### src/rtl/vga_timing_gen.sv
// VGA raster timing generator with built-in test patterns and an external pixel fetch port.
// Counters advance on pix_ce; sync and colour leave through a two-stage pipeline so they stay aligned.
module vga_timing_gen #(
    parameter int   H_VISIBLE = 800,
    parameter int   H_FRONT   = 56,
    parameter int   H_SYNC    = 120,
    parameter int   H_BACK    = 64,
    parameter int   V_VISIBLE = 600,
    parameter int   V_FRONT   = 37,
    parameter int   V_SYNC    = 6,
    parameter int   V_BACK    = 23,
    parameter logic HS_POL    = 1'b1,
    parameter logic VS_POL    = 1'b1,
    parameter int   COLOR_W   = 4,
    localparam int  H_TOTAL   = H_VISIBLE + H_FRONT + H_SYNC + H_BACK,
    localparam int  V_TOTAL   = V_VISIBLE + V_FRONT + V_SYNC + V_BACK,
    localparam int  HCW       = $clog2(H_TOTAL),
    localparam int  VCW       = $clog2(V_TOTAL)
) (
    input  logic                   MAX10_CLK1_50,
    input  logic                   reset,
    input  logic                   pix_ce,
    input  logic [1:0]             mode,
    input  logic [3*COLOR_W-1:0]   solid_rgb,
    input  logic [3*COLOR_W-1:0]   pix_data,
    output logic                   pix_req,
    output logic [HCW-1:0]         req_x,
    output logic [VCW-1:0]         req_y,
    output logic                   frame_start,
    output logic [COLOR_W-1:0]     VGA_R,
    output logic [COLOR_W-1:0]     VGA_G,
    output logic [COLOR_W-1:0]     VGA_B,
    output logic                   VGA_HS,
    output logic                   VGA_VS
);

    localparam int RGB_W    = 3 * COLOR_W;
    localparam int HS_START = H_VISIBLE + H_FRONT;
    localparam int HS_END   = HS_START + H_SYNC;
    localparam int VS_START = V_VISIBLE + V_FRONT;
    localparam int VS_END   = VS_START + V_SYNC;
    localparam int BAR_W    = H_VISIBLE / 8;

    logic [HCW-1:0]   hcount;
    logic [VCW-1:0]   vcount;
    logic             h_last, v_last, active, hs_now, vs_now;
    logic [1:0]       mode_q, eff_mode;
    logic [RGB_W-1:0] solid_q, eff_solid, pat_rgb;

    logic             hs_p1, vs_p1, vld_p1, ext_p1;
    logic [RGB_W-1:0] rgb_p1;
    logic             hs_p2, vs_p2;
    logic [RGB_W-1:0] rgb_p2;

    // Bar index found by threshold compares, so no divider is needed; the last bar absorbs the remainder.
    function automatic logic [RGB_W-1:0] bar_rgb(input logic [HCW-1:0] x);
        logic [2:0] idx;
        idx = 3'd0;
        for (int i = 1; i < 8; i++)
            if (x >= HCW'(i * BAR_W))
                idx = 3'(i);
        return {{COLOR_W{~idx[1]}}, {COLOR_W{~idx[2]}}, {COLOR_W{~idx[0]}}};
    endfunction

    function automatic logic checker_on(input logic [HCW-1:0] x, input logic [VCW-1:0] y);
        return ((32'(x) >> 5) & 32'd1) != ((32'(y) >> 5) & 32'd1);
    endfunction

    assign h_last = (hcount == HCW'(H_TOTAL - 1));
    assign v_last = (vcount == VCW'(V_TOTAL - 1));
    assign active = (hcount < HCW'(H_VISIBLE)) && (vcount < VCW'(V_VISIBLE));
    assign hs_now = (hcount >= HCW'(HS_START)) && (hcount < HCW'(HS_END));
    assign vs_now = (vcount >= VCW'(VS_START)) && (vcount < VCW'(VS_END));

    assign frame_start = !reset && pix_ce && (hcount == '0) && (vcount == '0);
    assign pix_req     = !reset && pix_ce && active;
    assign req_x       = hcount;
    assign req_y       = vcount;

    // The first pixel of a frame already uses the settings being latched on that same cycle.
    assign eff_mode  = frame_start ? mode      : mode_q;
    assign eff_solid = frame_start ? solid_rgb : solid_q;

    always_ff @(posedge MAX10_CLK1_50) begin
        if (reset) begin
            hcount <= '0;
            vcount <= '0;
        end else if (pix_ce) begin
            if (h_last) begin
                hcount <= '0;
                vcount <= v_last ? '0 : vcount + 1'b1;
            end else begin
                hcount <= hcount + 1'b1;
            end
        end
    end

    always_ff @(posedge MAX10_CLK1_50) begin
        if (reset) begin
            mode_q  <= 2'd0;
            solid_q <= '0;
        end else if (frame_start) begin
            mode_q  <= mode;
            solid_q <= solid_rgb;
        end
    end

    always_comb begin
        pat_rgb = '0;
        case (eff_mode)
            2'd0:    pat_rgb = eff_solid;
            2'd1:    pat_rgb = bar_rgb(hcount);
            2'd2:    pat_rgb = {RGB_W{checker_on(hcount, vcount)}};
            default: pat_rgb = '0;
        endcase
        if (!active)
            pat_rgb = '0;
    end

    // Stage 1: sync, active flag and pattern colour of the current counters.
    always_ff @(posedge MAX10_CLK1_50) begin
        if (reset) begin
            hs_p1  <= ~HS_POL;
            vs_p1  <= ~VS_POL;
            vld_p1 <= 1'b0;
            ext_p1 <= 1'b0;
            rgb_p1 <= '0;
        end else if (pix_ce) begin
            hs_p1  <= hs_now ? HS_POL : ~HS_POL;
            vs_p1  <= vs_now ? VS_POL : ~VS_POL;
            vld_p1 <= active;
            ext_p1 <= (eff_mode == 2'd3);
            rgb_p1 <= pat_rgb;
        end
    end

    // Stage 2: output registers; external pixel data arrives on this step, one pix_ce after its request.
    always_ff @(posedge MAX10_CLK1_50) begin
        if (reset) begin
            hs_p2  <= ~HS_POL;
            vs_p2  <= ~VS_POL;
            rgb_p2 <= '0;
        end else if (pix_ce) begin
            hs_p2  <= hs_p1;
            vs_p2  <= vs_p1;
            rgb_p2 <= ext_p1 ? (vld_p1 ? pix_data : '0) : rgb_p1;
        end
    end

    assign VGA_HS = hs_p2;
    assign VGA_VS = vs_p2;
    assign VGA_R  = rgb_p2[RGB_W-1 -: COLOR_W];
    assign VGA_G  = rgb_p2[2*COLOR_W-1 -: COLOR_W];
    assign VGA_B  = rgb_p2[COLOR_W-1:0];

endmodule

### config.mk
export PLATFORM = asap7
export DESIGN_NAME = vga_timing_gen
export DESIGN_NICKNAME = d
export VERILOG_FILES = /design/src/rtl/vga_timing_gen.sv
export SDC_FILE = /design/constraint.sdc
export NUM_CORES = 1
export LEC_CHECK = 0
export BUFFER_PORTS_ARGS = -buffer_cell BUFx3_ASAP7_75t_R
export CELL_PAD_IN_SITES_DETAIL_PLACEMENT = 0
export CELL_PAD_IN_SITES_GLOBAL_PLACEMENT = 1
export CORE_AREA = 1.2 1.2 12.3 12.5
export CORNER = TC
export CTS_CLUSTER_DIAMETER = 15
export CTS_CLUSTER_SIZE = 30
export DETAILED_ROUTE_END_ITERATION = 10
export DIE_AREA = 0 0 13.5 13.7
export PLACE_DENSITY = 0.81
export SYNTH_ARGS = -nofsm -noshare
export SYNTH_HDL_FRONTEND = slang
export SYNTH_SLANG_ARGS = --single-unit
export TNS_END_PERCENT = 1
### constraint.sdc
# times in ps, capacitances in fF
create_clock -name MAX10_CLK1_50 -period 350 [get_ports MAX10_CLK1_50]
set_clock_uncertainty 20 [all_clocks]
set_input_delay 35 -clock MAX10_CLK1_50 [delete_from_list [all_inputs] [get_ports MAX10_CLK1_50]]
set_output_delay 35 -clock MAX10_CLK1_50 [all_outputs]
set_load 10 [all_outputs]
Word-level counts from Yosys, hierarchy flattened. Cells that the tools add are included.

Register bits after elaboration: 65. Word-level logic and storage cells: 66. Output and inout bits: 37. Input port bits: 29.

Equal/unequal tests: 6. $lt $le $gt $ge: 13. Bitwise logic cells: 3. Reduce and logical (&&, ||, !) cells: 12. Mux-type cells: 18. $add $sub $neg: 2.

Operators with widths (number): 2-to-1 mux 12 bit (4); one-hot mux 12 bit (3 select lines) (1); greater-or-equal comparator 11 x 10 -> 1 bit, second input constant (3); greater-or-equal comparator 11 x 9 -> 1 bit, second input constant (3); < comparator 11 x 10 -> 1 bit, second input constant (2); 2-to-1 mux 3 bit (7); < comparator 10 bit, second input constant (2); adder 11 x 1 -> 11 bit, second input constant (1); == test 11 bit, second input constant (1); greater-or-equal comparator 11 x 7 -> 1 bit, second input constant (1); greater-or-equal comparator 11 x 8 -> 1 bit, second input constant (1); zero test 11 bit (1); 2-to-1 mux 11 bit (1); adder 10 x 1 -> 10 bit, second input constant (1); == test 10 bit, second input constant (1); greater-or-equal comparator 10 bit, second input constant (1); zero test 10 bit (1); 2-to-1 mux 10 bit (1); logical AND 1 bit (7); == test 2 bit, second input constant (2); 2-to-1 mux 1 bit (3); NOT 1 bit (3); == test 2 x 1 -> 1 bit, second input constant (1); zero test 2 bit (1); other kinds (4) (4).

Depth between registers and ports, before layout. Gate-level depths: netlist (run 1).

Depth after elaboration: 12. Depth in mapped cells: 10. Depth with buffers taken out: 7.

Worst setup path before layout (run 1). Ideal clock, no wire load.

Kind: reg2reg. Start: reg hcount[9], in the netlist req_x[9]. End: reg vcount[9], in the netlist req_y[9]. Buffers on the path: 1. Period minus slack after synthesis: 358.8 ps. Data arrival time: 321.3 ps. Cell stages (with the launch flop): 8. Setup slack: -8.8 ps. Required time: 312.5 ps. Path through: DFFHQNx1 INVx1 OR5x1 OR4x1 BUFx3 OR4x1 XNOR2x1 AND2x2.

Cells in the longest elaborated chain, start to end: 2.

RTL lines: start, declared (RTL line 44) `logic [HCW-1:0] hcount;`; start signal, assigned (RTL line 93) `hcount <= hcount + 1'b1;`; == test 11 bit (RTL line 69) `assign h_last = (hcount == HCW'(H_TOTAL - 1));`; AND reduction 2 bit (no source line); end signal, assigned (RTL line 91) `vcount <= v_last ? '0 : vcount + 1'b1;`; end, declared (RTL line 45) `logic [VCW-1:0] vcount;`.

Every way passes these cells. A chain may end at the register's enable or synchronous reset.

Worst setup path in the final report (run 1).
Start: reg hcount[4], in the netlist req_x[4]. End: reg vcount[9], in the netlist req_y[9].

Same word-level chain as after synthesis.

==> summary.txt, run 1 <==
Routing
  • Residual DRC: 0
  • Final WL: 1170 µm
  • Total number of vias: 4264
  • DRT iter0 DRCs: 125
  • Drt pass-1 iters: 2
  • Remaining antenna violation count after routing: 0
  • Routed WL per cell: 1.88 µm
  • Via-to-Cell Ratio: 6.86

Clock network
  • CTS buffer count: 9
  • Bufs on Longest Clock Path: 2
  • Root Driver: BUFx4
  • CTS Sinks: 65
  • CTS tree: done
  • H-tree depth: 3
  • Clock slew at reported path FFs: 22 ps
  • Worst skew pair latency: 61 ps

STA
  • Fin crit period: 340 ps
  • Crit share post-route: 97.2%
  • RSZ-0062 raised after global routing: yes
  • PnR worst setup slack: 9.86 ps
  • Slew margin rel.: 65.6%
  • Final Slew Violations: 0
  • Actual slew at the worst max-slew pin: 110 ps
  • FMAX: 2940 MHz
  • Final hold vios: 0
  • Setup violators final: 0

Placed design
  • Pre-CTS WS: 12.0 ps
  • PortBufs: 65
  • Detail Placement HPWL: 886 µm
  • Final Wtd Congestion: 0.546

Die
  • Die area: 185 µm²
  • CORE AREA: 122 µm²
  • Die W: 13.5 µm
  • Rows: 41
  • Die Ht: 13.7 µm
  • Initial Util: 44.6%
  • I/O Pins: 66

Yosys
  • Largest family of logic cells by synthesized area: simple AND/OR/NAND/NOR gates
  • Syn Area/Cell: 0.122 µm²
  • Post-synthesis adder-cell area fraction: 0%
  • Part of the Yosys area used for sequential elements: 34.8%
  • Syn. warnings: 1
  • Post-synthesis register bit count: 65
  • Synthesized Nets: 476
  • Cell variety after synth: 32
  • Post-synthesis simple-gate area fraction: 27.9%
  • Post-synthesis xor/xnor area fraction: 3.29%
  • Syn Std Cell Area: 54.4 µm²
  • Synth Instances: 447
  • Compound-Gate Fraction of Synth Area: 23.5%

Cells and area
  • # nets final: 566
  • Most common cell after layout, fill and taps aside: BUFx3
  • Share of post-route cells with drive strength above 1: 44.3%
  • Synth-to-Final Area Change: 21.0%
  • FF/Latch Area: 19.0 µm²
  • Area of the multi-input gates: 29.8 µm²
  • Diodes inserted: 0
  • Fillers: 628
  • Most frequent cells in the layout: 97 x BUFx3, 64 x DFFHQNx1, 61 x INVx1

Power
  • Leak Pwr: 68.9 nW
  • Worst VDD drop: 3.90 mV
  • Cell Pwr Density: 7800 mW/mm²
  • Power consumption: 514 µW

Global routing
  • Total Routing Usage GR: 7.66%
  • First-pass GRT wire length: 1890 µm
  • GRT M4 Usage: 2.37%
  • Largest net degree at the start of global routing: 36
  • M2 usage: 19.4%
  • Overflow after GRT: 0
  • Grt peak-use layer: M2
  • Vias in the first global route: 3934
  • M3 Track Usage GR: 13.4%

Worst setup path
  • CP arrival: 369 ps
  • Crit-path max FO: 7
  • CP Launch Type: flop
  • CP Class: reg -> reg
  • Critical path capture point type: flop
  • Req. time, crit path: 379 ps

Run status
  • Status: finished clean

Hold path
  • Hold Path Class: in -> reg

Flow run
  • Max cap viols: 0
## area by class of cell
class	instances	share of cell area, %
clock buffers	14	3.03
inverters	64	4.31
multi-input cells	282	45.2
flip-flops and latches	65	28.8
well taps	82	3.63
repair buffers	115	15.0
## cell usage after synthesis
cell type | n | area [µm²]
NAND2x1 | 10 | 0.875
AO21x1 | 27 | 2.36
OA21x2 | 7 | 0.714
AOI211x1 | 2 | 0.350
BUFx6f | 2 | 0.292
XNOR2x1 | 2 | 0.350
DFFHQNx1 | 65 | 19.0
AO221x1 | 16 | 2.33
INVx1 | 62 | 2.71
XOR2x2 | 1 | 0.160
OR4x1 | 9 | 0.919
OAI21x1 | 16 | 1.87
NAND3x1 | 2 | 0.321
XNOR2x2 | 8 | 1.28
BUFx3 | 8 | 0.700
AND3x1 | 24 | 2.10
AOI21x1 | 4 | 0.467
OR3x1 | 12 | 1.05
AND2x2 | 45 | 3.94
INVx2 | 2 | 0.117
AND4x1 | 13 | 1.33
AO32x1 | 7 | 0.816
AND5x2 | 2 | 0.583
AND5x1 | 6 | 0.700
OA22x2 | 2 | 0.292
OA211x2 | 29 | 3.38
BUFx2 | 26 | 1.90
NOR2x2 | 1 | 0.146
OR2x2 | 9 | 0.787
NOR2x1 | 25 | 2.19
OR5x1 | 2 | 0.233
AO211x2 | 1 | 0.233
## registers in the layout, summed over array words and instances, names as in the netlist, 2 cells and up
name / flops
rgb_p1: 12
rgb_p2: 12
solid_q: 12
req_x: 11
req_y: 10
mode_q: 2
## metal layers
metal  wire length [µm]  share of wire, %
M6                    0                 0
M5                   42               3.6
M4                  112               9.6
M3                  518                44
M7                    0                 0
M2                  497                42
## cell families (layout without fill, tap and decap cells)
kind of cell              count (synthesis)  in the layout
and+or+nand+nor                         160            160
AOI/OAI and AO/OA                       111            111
buffers and inverters                   100            193
DFF                                      65             65
xor gates and xnor gates                 11             11
## repair_timing
item,4_1_cts,5_1_grt
pin swaps,1,0
endpoints found under the hold margin,22,0
endpoints found under the setup margin,1,2
resized for setup,2,1
setup buffers,0,6
hold buffers,16,0
## power breakdown
part	switching (mW)	total, mW	internal [mW]
clock	0.0773	0.186	0.109
sequential	0.00573	0.236	0.230
combinational	0.0496	0.0916	0.0419
## through the flow
stage                     TNS [ps]  utilization, %  cells  area (µm²)  hold WS (ps)
final                            0            54.0    622        65.9          1.68
after global placement           0            51.0    586        62.2          38.8
after global routing        -0.621            54.0    622        65.9         0.721
after CTS                        0            53.6    616        65.3          1.07
after floorplan              -26.5               -    447        54.5          34.8
after detailed placement         0            51.0    586        62.2          39.2
## final timing paths
kind | startpoint | to | slack [ps] | depth (start not counted)
max | req_x[4] | req_y[9] | 10 | 7
min | reset | hs_p1 | 2 | 4
max reg2reg | req_x[4] | req_y[9] | 10 | 7
min reg2reg | hs_p1 | hs_p1 | 48 | 2
## worst max-delay path: stages (launching register included)
cell and delay, ps:
DFFHQNx2 66, BUFx3 23, NAND2x1 8, OR5x1 56, OR4x1 64, OR4x1 52
XNOR2x1 15, AND2x2 22
(Power assumes the default switching activity.)
==> run 2, diff against run 1 <==
==> constraint.sdc (replaced) <==
# times in ps, capacitances in fF
create_clock -name MAX10_CLK1_50 -period 390 [get_ports MAX10_CLK1_50]
set_clock_uncertainty 20 [all_clocks]
set_input_delay 39 -clock MAX10_CLK1_50 [delete_from_list [all_inputs] [get_ports MAX10_CLK1_50]]
set_output_delay 39 -clock MAX10_CLK1_50 [all_outputs]
set_load 10 [all_outputs]
==> summary.txt, run 2 (same netlist as run 1, synthesis figures left out) <==
Flow run
  • Max cap viols: 0 (unchanged)

Run status
  • Status: finished clean

STA
  • Actual slew at the worst max-slew pin: 134 ps (+23.8 ps)
  • Slew margin rel.: 58.1% (-7.4 points)
  • Crit share post-route: 93.7%
  • Final hold vios: 0 (unchanged)
  • Worst hold slack: 2.07 ps (+0.398 ps)
  • Setup violators final: 0 (unchanged)
  • Fin crit period: 366 ps
  • PnR worst setup slack: 24.5 ps (+14.6 ps)
  • FMAX: 2740 MHz
  • Final Slew Violations: 0 (unchanged)
  • RSZ-0062 raised after global routing: no
  • Setup TNS: 0 ps (unchanged)

Routing
  • Total number of vias: 4235 (-0.68%)
  • Residual DRC: 0 (unchanged)
  • Via-to-Cell Ratio: 6.98 (+1.8%)
  • DRT iter0 DRCs: 155 (+24%)
  • Remaining antenna violation count after routing: 0 (unchanged)
  • Final WL: 1150 µm (-1.5%)
  • Routed WL per cell: 1.90 µm (+0.90%)
  • Drt pass-1 iters: 4 (+2)

Worst setup path
  • CP arrival: 307 ps (-63 ps)
  • CP Class: reg -> out
  • Buf+Inv Stages, Crit Path: 2 (+1)
  • CP max-delay cell: DFFHQNx2
  • Top delay family on crit path: simple AND/OR/NAND/NOR gates
  • CP max stage delay: 79 ps (+13 ps)
  • Critical path capture point type: primary output
  • Req. time, crit path: 331 ps (-48 ps)
  • Crit-path max FO: 10 (+3)
  • CP Launch Type: flop
  • CP Cell Sequence: AND3x1 -> AND5x1 -> NAND3x1 -> INVx1 -> BUFx3

Clock network
  • CTS Sinks: 65 (unchanged)
  • CTS buffer count: 9 (unchanged)
  • Bufs on Longest Clock Path: 2 (unchanged)
  • Worst skew pair latency: 65 ps (+4 ps)
  • CTS tree: done
  • H-tree depth: 3 (unchanged)
  • Clock slew at reported path FFs: 26 ps (+4 ps)
  • Root Driver: BUFx4

Cells and area
  • Most common cell after layout, fill and taps aside: BUFx3
  • Diodes inserted: 0 (unchanged)
  • Share of post-route cells with drive strength above 1: 42.3% (-2.0 points)
  • Synth-to-Final Area Change: 19.0%
  • Leading registers by flop count: rgb_p1: 12 flops, rgb_p2: 12 flops, solid_q: 12 flops
  • # nets final: 549 (-3.0%)
  • Final instance area: 64.8 µm² (-1.7%)
  • Most frequent cells in the layout: 81 x BUFx3, 64 x DFFHQNx1, 62 x INVx1

Global routing
  • First-pass GRT wire length: 1850 µm (-2.2%)
  • Overflow after GRT: 0 (unchanged)
  • Largest net degree at the start of global routing: 58 (+61%)
  • Total Routing Usage GR: 7.57% (-0.090 points)
  • Vias in the first global route: 3819 (-2.9%)

Placed design
  • PortBufs: 65 (unchanged)
  • Placed Area: 61.0 µm² (-1.8%)
  • Detail Placement HPWL: 845 µm (-4.6%)
  • Pre-CTS WS: 41.3 ps (+29.3 ps)
  • Final Wtd Congestion: 0.560 (+2.6%)

Power
  • Worst VDD drop: 4.17 mV (+6.9%)
  • Leak Pwr: 65.5 nW (-5.0%)
  • Power consumption: 478 µW (-7.0%)
  • Cell Pwr Density: 7380 mW/mm² (-5.4%)

Die
  • CORE AREA: 122 µm² (unchanged)
  • Initial Util: 44.6% (unchanged)
  • Rows: 41 (unchanged)
  • I/O Pins: 66 (unchanged)
  • Die W: 13.5 µm (unchanged)
  • Die Ht: 13.7 µm (unchanged)
  • Die area: 185 µm² (unchanged)

Hold path
  • Hold Path Class: in -> reg
## run 2: area by class of cell
type                    instances  area, µm²
repair buffers                 98       8.33
well taps                      82       2.39
clock inverters                 5      0.685
multi-input cells             282       29.8
fillers                       681       57.2
flip-flops and latches         65       19.0
clock buffers                  11       1.79
inverters                      64       2.83
## run 2: routing by layer
layer / global-route usage (%) / vias to the layer above / wire length (µm)
M7: 0 / - / 0
M1: - / 1690 / -
M6: 0 / 0 / 0
M2: 18.9 / 2249 / 486
M4: 2.01 / 44 / 106
M3: 13.3 / 252 / 510
M5: 3.14 / 0 / 50
## run 2: worst reg2reg max path, stage by stage (launching register included)
cell	delay, ps
DFFHQNx1	74
AND4x1	45
AND5x2	54
AND5x2	47
AO211x2	52
OAI21x1	22
OA211x2	38
## run 2: power breakdown
part | switching (mW) | leakage [nW] | internal, mW
clock network | 0.0856 | 3.08 | 0.0996
registers | 0.00570 | 14.5 | 0.207
logic | 0.0437 | 47.9 | 0.0367
## run 2: stage by stage
| stage | cells | util (%) |
|---|---|---|
| finish | 607 | 53.1 |
| global route | 607 | 53.1 |
| CTS | 606 | 53.0 |
| detailed placement | 574 | 50.0 |
| global placement | 574 | 50.0 |
| floorplan | 447 | - |
## run 2: path summary, 6_finish.rpt
check	startpoint	endpoint	slack (ps)	cells past startpoint
hold reg to reg	hs_p1	hs_p1	48	2
hold / removal	pix_ce	rgb_p2[5]	2	2
setup / recovery	req_x[6]	frame_start	24	5
setup reg to reg	req_y[7]	rgb_p1[2]	35	6
## run 2: timing repair
| action | 4_1_cts | 5_1_grt |
|---|---|---|
| hold buffers | 16 | 1 |
| setup buffers | 0 | 0 |
| setup endpoints to repair | 0 | 1 |
| resized for setup | 0 | 1 |
| endpoints found under the hold margin | 22 | 1 |
